[config.mk]
export PLATFORM = ihp-sg13g2
export DESIGN_NAME = irq_pend_ctrl_flat
export DESIGN_NICKNAME = d
export VERILOG_FILES = /design/src/rtl/irq_pkg.sv /design/src/rtl/irq_pend_ctrl_if.sv /design/src/rtl/irq_prio_sel.sv /design/src/rtl/irq_pend_ctrl.sv /design/src/flat_wrapper.sv
export SDC_FILE = /design/constraint.sdc
export NUM_CORES = 1
export LEC_CHECK = 0
export BUFFER_PORTS_ARGS = -buffer_cell sg13g2_buf_2
export CAP_MARGIN = 10
export CELL_PAD_IN_SITES_DETAIL_PLACEMENT = 2
export CELL_PAD_IN_SITES_GLOBAL_PLACEMENT = 2
export CORE_UTILIZATION = 39
export DETAILED_ROUTE_END_ITERATION = 6
export HOLD_SLACK_MARGIN = 0.06
export PLACE_DENSITY_LB_ADDON = 0.05
export SETUP_SLACK_MARGIN = 0.05
export SYNTH_ARGS = -nofsm -noshare
export SYNTH_HDL_FRONTEND = slang
export SYNTH_SLANG_ARGS = --single-unit
export TNS_END_PERCENT = 100
[constraint.sdc]
create_clock -name clk -period 1.6 [get_ports clk]
set_input_delay 0.24 -clock clk [delete_from_list [all_inputs] [get_ports clk]]
set_output_delay 0.24 -clock clk [all_outputs]
set_load 0.05 [all_outputs]
[src/rtl/irq_pkg.sv]
// Shared constants and helpers for the interrupt pending controller.
package irq_pkg;
    localparam int unsigned N_IRQ      = 8;
    localparam int unsigned IDX_W      = 3;
    localparam int unsigned MODE_LEVEL = 0;
    localparam int unsigned MODE_EDGE  = 1;

    typedef logic [N_IRQ-1:0] irq_vec_t;
    typedef logic [IDX_W-1:0] irq_idx_t;

    function automatic irq_vec_t onehot8(input irq_idx_t idx);
        irq_vec_t v;
        v      = '0;
        v[idx] = 1'b1;
        return v;
    endfunction
endpackage

[src/rtl/irq_pend_ctrl_if.sv]
// Valid/ready channel carrying the selected interrupt ID downstream.
interface irq_pend_ctrl_if;
    logic                      irq_valid;
    logic [irq_pkg::IDX_W-1:0] irq_id;
    logic                      irq_ready;

    modport master (output irq_valid, output irq_id, input irq_ready);
    modport slave  (input irq_valid, input irq_id, output irq_ready);
endinterface

[src/rtl/irq_prio_sel.sv]
// Combinational highest-index selector over an 8-bit request vector.
module irq_prio_sel
    import irq_pkg::*;
(
    input  irq_vec_t vec,
    output irq_idx_t idx,
    output logic     any
);
    always_comb begin
        idx = '0;
        for (int unsigned i = 0; i < N_IRQ; i++) begin
            if (vec[i]) idx = IDX_W'(i);
        end
        any = |vec;
    end
endmodule

[src/rtl/irq_pend_ctrl.sv]
// Interrupt pending controller: sync, event detect, pending bits, and a
// registered valid/ready ID presenter with highest-index priority.
module irq_pend_ctrl
    import irq_pkg::*;
#(
    parameter int unsigned SYNC_STAGES = 2,
    parameter int unsigned EDGE_MODE   = 1
) (
    input  logic                   clk,
    input  logic                   rst_n,
    input  logic [N_IRQ-1:0]       irq_in,
    input  logic [N_IRQ-1:0]       irq_mask,
    input  logic                   en,
    irq_pend_ctrl_if.master        irq_bus,
    output logic                   irq_any,
    output logic                   irq_none,
    output logic [N_IRQ-1:0]       pending
);
    irq_vec_t sync_q [SYNC_STAGES];
    irq_vec_t sync_d [SYNC_STAGES];
    irq_vec_t s_dly_q, s_dly_d;
    irq_vec_t pending_q, pending_d;
    logic     valid_q, valid_d;
    irq_idx_t id_q, id_d;

    irq_vec_t s, ev, clr, cand;
    logic     acc, cand_any;
    irq_idx_t cand_idx;

    always_comb begin
        sync_d[0] = irq_in;
        for (int unsigned i = 1; i < SYNC_STAGES; i++) sync_d[i] = sync_q[i-1];
    end

    assign s       = sync_q[SYNC_STAGES-1];
    assign s_dly_d = s;
    assign ev      = (EDGE_MODE == MODE_EDGE) ? (s & ~s_dly_q) : s;
    assign acc     = valid_q & irq_bus.irq_ready;
    assign clr     = acc ? onehot8(id_q) : '0;
    // The accepted line is excluded so the reload does not re-present it.
    assign cand    = pending_q & irq_mask & ~clr;

    irq_prio_sel u_sel (
        .vec (cand),
        .idx (cand_idx),
        .any (cand_any)
    );

    always_comb begin
        pending_d = ev | (pending_q & ~clr);
        valid_d   = valid_q;
        id_d      = id_q;
        if (!valid_q || acc) begin
            valid_d = en & cand_any;
            id_d    = cand_idx;
        end else if (!en) begin
            valid_d = 1'b0;
        end
    end

    always_ff @(posedge clk) begin
        if (!rst_n) begin
            for (int unsigned i = 0; i < SYNC_STAGES; i++) sync_q[i] <= '0;
            s_dly_q   <= '0;
            pending_q <= '0;
            valid_q   <= 1'b0;
            id_q      <= '0;
        end else begin
            for (int unsigned i = 0; i < SYNC_STAGES; i++) sync_q[i] <= sync_d[i];
            s_dly_q   <= s_dly_d;
            pending_q <= pending_d;
            valid_q   <= valid_d;
            id_q      <= id_d;
        end
    end

    assign irq_bus.irq_valid = valid_q;
    assign irq_bus.irq_id    = id_q;
    assign pending           = pending_q;
    assign irq_any           = en & |(pending_q & irq_mask);
    assign irq_none          = en & ~irq_any;
endmodule

[src/flat_wrapper.sv]
// flat-port wrapper written by rule: the top's interface ports become plain ports
module irq_pend_ctrl_flat import irq_pkg::*;
#(
    parameter int unsigned SYNC_STAGES = 2,
    parameter int unsigned EDGE_MODE   = 1
)
  (clk, rst_n, irq_in, irq_mask, en, irq_any, irq_none, pending, irq_bus_irq_valid, irq_bus_irq_id, irq_bus_irq_ready);
  irq_pend_ctrl_if irq_bus_i ();
  input  logic clk;
  input  logic rst_n;
  input  logic [N_IRQ-1:0] irq_in;
  input  logic [N_IRQ-1:0] irq_mask;
  input  logic en;
  output logic irq_any;
  output logic irq_none;
  output logic [N_IRQ-1:0] pending;
  output wire logic [$bits(irq_bus_i.irq_valid)-1:0] irq_bus_irq_valid;
  output wire logic [$bits(irq_bus_i.irq_id)-1:0] irq_bus_irq_id;
  input wire logic [$bits(irq_bus_i.irq_ready)-1:0] irq_bus_irq_ready;
  assign irq_bus_irq_valid = irq_bus_i.irq_valid;
  assign irq_bus_irq_id = irq_bus_i.irq_id;
  assign irq_bus_i.irq_ready = irq_bus_irq_ready;
  irq_pend_ctrl #(.SYNC_STAGES(SYNC_STAGES), .EDGE_MODE(EDGE_MODE)) u_core (.clk(clk), .rst_n(rst_n), .irq_in(irq_in), .irq_mask(irq_mask), .en(en), .irq_bus(irq_bus_i), .irq_any(irq_any), .irq_none(irq_none), .pending(pending));
endmodule
==> impl_metrics.ini, run 1 <==
[timing]
timing.setup.tns_ns = 0
drv_fanout = 0
fin_crit_sh = 0.811
relSlewSlack = 0.914
drv_slew = 0
period_minus_slack_ns = 1.30
max_slew.worst_pin.slew_ns = 0.215
fmax_ghz = 0.770
setup_viol = 0
rsz0062_at_grt = no
final-hold-violation-count = 0
skew_ns = 0.00629

[logic_synthesis]
synth_cell_types = 23
netlist_instances = 161
yosysSeqAreaShare = 0.608
avgSynthCellArea_sq_um = 18.0
synth_top_cell_by_area = dfrbpq_1
yosys-top-cells-area = dfrbpq_1, and2_1, nand2b_1, o21ai_1, nand2_1
ys_warn_count = 1
netlist_area_sq_mm = 0.00290
yosysTopAreaCellShare = 0.608
ys_ff_latch = 36

[worst_hold_path]
min_path_type = input pin to flop
hp-start = irq_in[6]

[critical_path]
worstPathCellList = a22oi_1, nand3_1, nor2_1, and2_1, buf_2
crit_path_end_kind = output pin
cp_top_family = simple AND/OR/NAND/NOR gates
critPathMaxStageDelay_ns = 0.23
rr_startpoint = u_core.irq_bus.irq_id[0]$_SDFFE_PN0P_
worstPathMaxFanout = 6
required_ns = 1.36
cp.arrival_ns = 1.06
cp.buffers_inverters = 1
cp-start-kind = flop
slowest_stage = dfrbpq_1
worstSetupStartpoint = u_core.pending[3]$_SDFF_PN0_
crit_type = flop to output pin

[floorplan]
die_y_microns = 121
n_tap_cell = 0
start_util = 0.406
dieWidth_microns = 121
core_area_sq_mm = 0.00715
ios = 34
die_area_sq_mm = 0.0147
rows = 22

[clock_tree]
cts_hold_buf = 0
cts_max_level = 3
cts_resized = 0
clk_latency_ns = 0.23
clk_path_buf_depth = 2
cts_root_buf = buf_4
cts_setup_buffers = 0
cts.sinks = 36
cts_buffers = 9
clk_pin_slew_worst_paths_ns = 0.04
cts_tree = done

[route]
wl_per_cell_microns = 24.0
dr_wl_metal3_mm = 2.16
drc_errors = 0
metal4_length_microns = 143
drt_iter0_drc = 80
viasPerCell = 5.24
drt-metal2-wl_mm = 3.55
wl_mm = 5.86
ant_nets = 0
dr.pass1.iters = 4
vias = 1278

[global_route]
grt_pass1_vias = 1416
grt_pass1_wl_mm = 9.31
grt_usage = 0.0600
antenna_found_initial = 0
grt_overflow_total = 0
grt_max_degree = 9

[pwr]
p_leak_uw = 0.228
powerDensity_mw_per_mm2 = 522
peakVddDrop_uv = 6580

[final_layout]
nNetsFinal = 262
drive_gt1_frac = 0.180
nFillCells = 469
final_cell_area_sq_mm = 0.00360
antenna_cells = 0
syn_to_final_growth_pct = 24.3

[run_status]
outcome = finished, final reports clean

[place]
io_buffers = 33
gp_congestion = 0.469
place_hpwl_mm = 4.66
placed_area_sq_mm = 0.00345

[run]
maxCapViolations = 0
metrics by stage:
stage / total power [uW] / hold WS (ns) / worst slack, ns / cells / util
floorplan: 1410 / 0.249 / 0.434 / 196 / -
global placement: 1460 / 0.251 / 0.478 / 231 / 0.483
detailed placement: 1470 / 0.256 / 0.456 / 231 / 0.483
CTS: 1890 / 0.155 / 0.299 / 244 / 0.504
global route: 1950 / 0.140 / 0.205 / 244 / 0.504
finish: 1880 / 0.165 / 0.302 / 244 / 0.504
final cells by class:
| type | instances | area, sq um | area share |
|---|---|---|---|
| clock buffers | 9 | 131 | 0.0363 |
| clock inverters | 4 | 21.8 | 0.00604 |
| inverters | 8 | 43.5 | 0.0121 |
| multi-input cells | 112 | 1040 | 0.289 |
| flip-flops and latches | 36 | 1760 | 0.489 |
| tie cells | 36 | 261 | 0.0725 |
| repair buffers | 39 | 343 | 0.0952 |
synth_stat cells, drive strengths merged:
library cell  number
dfrbpq            36
and2              29
nand2             13
nand2b            11
o21ai             11
nor2              10
a21oi              9
a22oi              8
inv                8
buf                4
nor2b              4
a221oi             3
nand3              3
a21o               2
and3               2
nand3b             2
nand4              2
nor3               2
or2                1
tiehi              1
flip-flops by register name, indices dropped and copies added (netlist names):
signal / flops
u_core.pending: 8
u_core.sync_q: 16
u_core.irq_bus.irq_valid: 1
u_core.s_dly_q: 8
u_core.irq_bus.irq_id: 3
power by group:
group          internal (uW)  switching (uW)
sequential              1260            19.5
clock                    213             213
combinational           61.4             111
total                   1540             343
metal layers:
metal	vias to the layer above	share of wire	track usage
Metal4	0	0.024	0.000969
Metal5	-	0	0
Metal2	550	0.61	0.176
Metal3	28	0.37	0.0756
Metal1	700	-	-
cell usage in the layout (no fill, tap or decap):
master / n
dfrbpq_1: 36
tiehi: 36
buf_2: 33
and2_1: 29
nand2_1: 13
inv_1: 12
nand2b_1: 11
o21ai_1: 11
nor2_1: 10
buf_4: 9
a22oi_1: 8
a21oi_1: 8
buf_1: 6
nand3_1: 3
nor2b_1: 3
a221oi_1: 3
nand4_1: 2
nor3_1: 2
nand3b_1: 2
and3_1: 2
a21o_1: 2
or2_1: 1
nor2b_2: 1
a21oi_2: 1
cell families after synthesis:
family / share of synthesized area
other: 0.00250
AO/OA/AOI/OAI: 0.118
buffers and inverters: 0.0307
AND/OR/NAND/NOR: 0.240
flip-flops: 0.608
worst paths after layout:
check	endpoint	depth (start not counted)	slack [ns]
max	irq_none	5	0.30
min	u_core.sync_q[0][6]$_SDFF_PN0_	2	0.17
max reg2reg	u_core.irq_bus.irq_valid$_SDFFE_PN0P_	6	0.45
min reg2reg	u_core.sync_q[0][12]$_SDFF_PN0_	1	0.27
Note: power is estimated with default switching activity, not from simulation.
==> run 2: changes to the inputs <==
- CORE_UTILIZATION: 39 -> 36
- clock period: 1.6 -> 1.2 ns (I/O delays scaled with it)
==> run 2 against run 1 <==
Compared with the run above:
- final cell count increased by 4.1%
- setup slack got worse by 0.25 ns
- combinational power increased by 48%
==> impl_metrics.ini, run 2 (synthesis gave the netlist of run 1 again) <==
[place]
dpl.cell_count = 231
placed_area_sq_mm = 0.00345
io_buffers = 33
place_hpwl_mm = 4.62
place_ws_ns = 0.127
gp_congestion = 0.486

[floorplan]
die_area_sq_mm = 0.0156
rows = 23
ios = 34
dieWidth_microns = 125
start_util = 0.374
die_y_microns = 125
n_tap_cell = 0
core_area_sq_mm = 0.00776

[timing]
final-hold-violation-count = 0
max_slew.worst_pin.slew_ns = 0.188
period_minus_slack_ns = 1.14
skew_ns = 0.00988
relSlewSlack = 0.925
drv_slew = 0
fin_crit_sh = 0.954
setup_viol = 0
rsz0062_at_grt = yes
drv_fanout = 0
fmax_ghz = 0.874
hold_ws_ns = 0.102
setup_ws_ns = 0.0556

[run_status]
outcome = finished, final reports clean

[final_layout]
drive_gt1_frac = 0.244
nNetsFinal = 272
final_cell_area_sq_mm = 0.00376
layout_common_cells = tiehi, buf_2, dfrbpq_1
layout_commonest_cell = tiehi
fin_util = 0.485
stdcell_count = 254
nFillCells = 509
syn_to_final_growth_pct = 29.7
regMostFlops = u_core.sync_q
seq_area_sq_mm = 0.00177
antenna_cells = 0
largest_register_ffs = 16
multiInputGateArea_sq_mm = 0.00109

[clock_tree]
clk_pin_slew_worst_paths_ns = 0.05
cts_buffers = 9
clk_latency_ns = 0.23
cts_max_level = 3
cts.sinks = 36
cts_tree = done
clk_path_buf_depth = 2
cts_root_buf = buf_4

[critical_path]
crit_path_end_kind = flop
crit_type = flop to flop
timing.rr.end = u_core.irq_bus.irq_id[0]$_SDFFE_PN0P_
rr_startpoint = u_core.pending[5]$_SDFF_PN0_
rrSetupSlack_ns = 0.06
path_common_cell = buf_1
slowest_stage = dfrbpq_2
cp.arrival_ns = 1.27
cp-start-kind = flop
critPathCapture = u_core.irq_bus.irq_id[0]$_SDFFE_PN0P_
worst_r2r_path_depth = 8
worstPathMaxFanout = 4
critPathMaxStageDelay_ns = 0.20
worstPathCellList = a22oi_1, buf_1, buf_1, buf_1, o21ai_1, o21ai_1, nand4_1, a21o_1
worstSetupStartpoint = u_core.pending[5]$_SDFF_PN0_
required_ns = 1.32

[route]
drt_iter0_drc = 72
ant_nets = 0
drc_errors = 0
wl_per_cell_microns = 25.2
vias = 1336
dr.pass1.iters = 4
viasPerCell = 5.26
wl_mm = 6.41

[pwr]
power_frac_seq = 0.674
peakVddDrop_uv = 4970
combPwrFrac = 0.100
p_switching_uw = 475
internal-power_uw = 2070
power_switching_share = 0.187
powerDensity_mw_per_mm2 = 676
p_leak_uw = 0.259
clkPwrFrac = 0.226

[worst_hold_path]
min_path_type = input pin to flop

[global_route]
grt_usage = 0.0583
grt_max_degree = 9
grt_overflow_total = 0
antenna_found_initial = 0
grt_pass1_wl_mm = 9.68
grt_pass1_vias = 1443

[run]
maxCapViolations = 0
run 2: repair_timing:
item / in CTS / in global routing
endpoints found under the setup margin: 2 / 6
cloned: 0 / 0
gates resized for setup: 5 / 14
hold buffers: 0 / 0
setup buffers: 5 / 6
pin swaps: 4 / 9
run 2: worst min-delay path by stage:
| stage | from | end | slack [ns] | cells past startpoint |
|---|---|---|---|---|
| after floorplan | u_core.sync_q[0][2]$_SDFF_PN0_ | u_core.sync_q[0][10]$_SDFF_PN0_ | 0.25 | 1 |
| after global placement | u_core.sync_q[0][6]$_SDFF_PN0_ | u_core.sync_q[0][14]$_SDFF_PN0_ | 0.25 | 1 |
| after detailed placement | u_core.sync_q[0][2]$_SDFF_PN0_ | u_core.sync_q[0][10]$_SDFF_PN0_ | 0.25 | 1 |
| after CTS | irq_in[2] | u_core.sync_q[0][2]$_SDFF_PN0_ | 0.1 | 2 |
| after global routing | irq_in[7] | u_core.sync_q[0][7]$_SDFF_PN0_ | 0.08 | 2 |
| final | irq_in[2] | u_core.sync_q[0][2]$_SDFF_PN0_ | 0.10 | 2 |
run 2: through the flow:
stage / total power, uW / TNS (ns)
finish: 2540 / 0
global route: 2640 / -0.0377
CTS: 2540 / 0
detailed placement: 1960 / 0
floorplan: 1880 / 0
global placement: 1950 / 0
run 2: per-layer routing:
layer,global-route usage,up-vias,wire length (microns)
Metal4,0,0,139
Metal1,-,719,-
Metal3,0.0768,19,2450
Metal2,0.169,598,3820
Metal5,0,-,0
run 2: layout make-up:
type                    count  share of cell area
flip-flops and latches     36               0.471
multi-input cells         112               0.289
repair buffers             49               0.118
tie cells                  36              0.0695
clock buffers               9              0.0347
inverters                   8              0.0116
clock inverters             4             0.00579
run 2: power groups by stage:
| stage | combinational, uW | sequential [uW] | clock (uW) |
|---|---|---|---|
| global placement | 223 | 1730 | 0 |
| global route | 279 | 1720 | 646 |
| detailed placement | 229 | 1730 | 0 |
| floorplan | 117 | 1760 | 0 |
| finish | 255 | 1710 | 574 |
| CTS | 241 | 1710 | 588 |
run 2: critical path, delay by kind of cell, from the launching register on:
family	cells	cell delay (ns)
simple gates	1	0.14
flops	1	0.20
compound gates	4	0.45
buf+inv	3	0.26
==> run 3: changes to the inputs <==
- CAP_MARGIN: 10 -> 20
- GPL_ROUTABILITY_DRIVEN: default -> 0
- REMOVE_ABC_BUFFERS: default -> 1
==> run 3 against run 2 <==
Compared with the run above:
- utilization is 0.19 points higher
- register-to-register slack improved by 0.02 ns
- clock power shrank 1%
- non-clock buffer count rose by 3
- via count fell by 1.1%
- routed wire length shrank 0.95%
- hold slack improved by 0.0031 ns
- critical path depth fell by 3
- sequential share of layout area shrank 0.13 points
- final cell count increased by 1.2%
- critical endpoint is now u_core.irq_bus.irq_valid$_SDFFE_PN0P_
- largest power group unchanged
==> impl_metrics.ini, run 3 (synthesis gave the netlist of run 1 again) <==
[timing]
rsz0062_at_grt = yes
drv_slew = 0
drv_fanout = 0
period_minus_slack_ns = 1.12
fmax_ghz = 0.890
setup_ws_ns = 0.0760
max_slew.worst_pin.slew_ns = 0.194
final-hold-violation-count = 0
fin_crit_sh = 0.937
skew_ns = 0.00499
setup_viol = 0
relSlewSlack = 0.923

[final_layout]
layout_common_cells = tiehi, buf_2, dfrbpq_1
drive_gt1_frac = 0.249
syn_to_final_growth_pct = 30.2
fin_util = 0.486
regMostFlops = u_core.sync_q
antenna_cells = 0
layout_commonest_cell = tiehi
nNetsFinal = 275
largest_register_ffs = 16

[global_route]
metal3_usage = 0.0830
grt_pass1_wl_mm = 9.87
use_metal4 = 0.000307
grt_usage = 0.0596
grt_max_degree = 9
antenna_found_initial = 0
grtUsagemetal2 = 0.166
grt_pass1_vias = 1440
grt.busiest_layer = Metal2
grt_overflow_total = 0

[route]
dr.pass1.iters = 4
drt_iter0_drc = 71
ant_nets = 0
vias = 1321
drc_errors = 0
wl_mm = 6.35
viasPerCell = 5.14
wl_per_cell_microns = 24.7

[clock_tree]
cts_buffers = 9
cts_hold_buf = 0
clk_latency_ns = 0.23
cts.sinks = 36
cts_tree = done
clk_pin_slew_worst_paths_ns = 0.04
cts_max_level = 3
cts_root_buf = buf_4
clk_path_buf_depth = 2

[critical_path]
cp.arrival_ns = 1.23
cp-start-kind = flop
crit_path_end_kind = flop
worstSetupStartpoint = u_core.irq_bus.irq_valid$_SDFFE_PN0P_
required_ns = 1.31
worstPathMaxFanout = 7
crit_type = flop to flop
rr_startpoint = u_core.irq_bus.irq_valid$_SDFFE_PN0P_

[floorplan]
ios = 34
rows = 23
die_area_sq_mm = 0.0156
n_tap_cell = 0
dieWidth_microns = 125
die_y_microns = 125
core_area_sq_mm = 0.00776
start_util = 0.374

[place]
place_ws_ns = 0.105
place_hpwl_mm = 4.78
io_buffers = 33

[pwr]
powerDensity_mw_per_mm2 = 672
peakVddDrop_uv = 6590
p_leak_uw = 0.262

[run_status]
outcome = finished, final reports clean

[worst_hold_path]
hp-start = irq_in[2]
min_path_type = input pin to flop

[run]
maxCapViolations = 0
-- run 3: cell type report --
type / count / area (sq um)
fillers: 506 / 3990
flip-flops and latches: 36 / 1770
multi-input cells: 112 / 1090
repair buffers: 52 / 459
tie cells: 36 / 261
clock buffers: 9 / 131
inverters: 8 / 43.5
clock inverters: 4 / 21.8
-- run 3: power breakdown --
group | internal [uW] | switching, uW
clock | 284 | 283
sequential | 1690 | 22.3
combinational | 99.1 | 162
total | 2070 | 467
-- run 3: per-layer routing --
| metal | wire (microns) | part of all wire | vias to the layer above |
|---|---|---|---|
| Metal1 | - | - | 726 |
| Metal2 | 3640 | 0.57 | 571 |
| Metal3 | 2520 | 0.40 | 24 |
| Metal4 | 185 | 0.029 | 0 |
| Metal5 | 0 | 0 | - |
-- run 3: worst max-delay path: stages (launching register included) --
cell	delay (ns)
dfrbpq_1	0.27
nand3b_1	0.20
or2_1	0.18
a22oi_1	0.14
nor2b_2	0.16
a21oi_2	0.06
-- run 3: repair_timing --
item                                   4_1_cts  5_1_grt
cloned                                       0        0
gates resized for setup                      8       14
pin swaps                                    4        8
endpoints found under the hold margin        0        0
setup buffers                                2       10
setup endpoints to repair                    2        6
-- run 3: final timing paths --
path,endpoint,slack (ns),cells after the start
max reg2reg,u_core.irq_bus.irq_valid$_SDFFE_PN0P_,0.08,5
min,u_core.sync_q[0][2]$_SDFF_PN0_,0.11,2
min reg2reg,u_core.sync_q[0][13]$_SDFF_PN0_,0.26,1
max,u_core.irq_bus.irq_valid$_SDFFE_PN0P_,0.08,5
-- run 3: metrics by stage --
step	power, uW	area [sq um]	hold WS [ns]	std cells	TNS, ns
global route	2640	3780	0.0815	257	-0.0113
global placement	1950	3460	0.251	232	0
CTS	2550	3660	0.0933	247	0
floorplan	1860	3110	0.249	192	0
finish	2540	3780	0.105	257	0
detailed placement	1960	3460	0.255	232	0
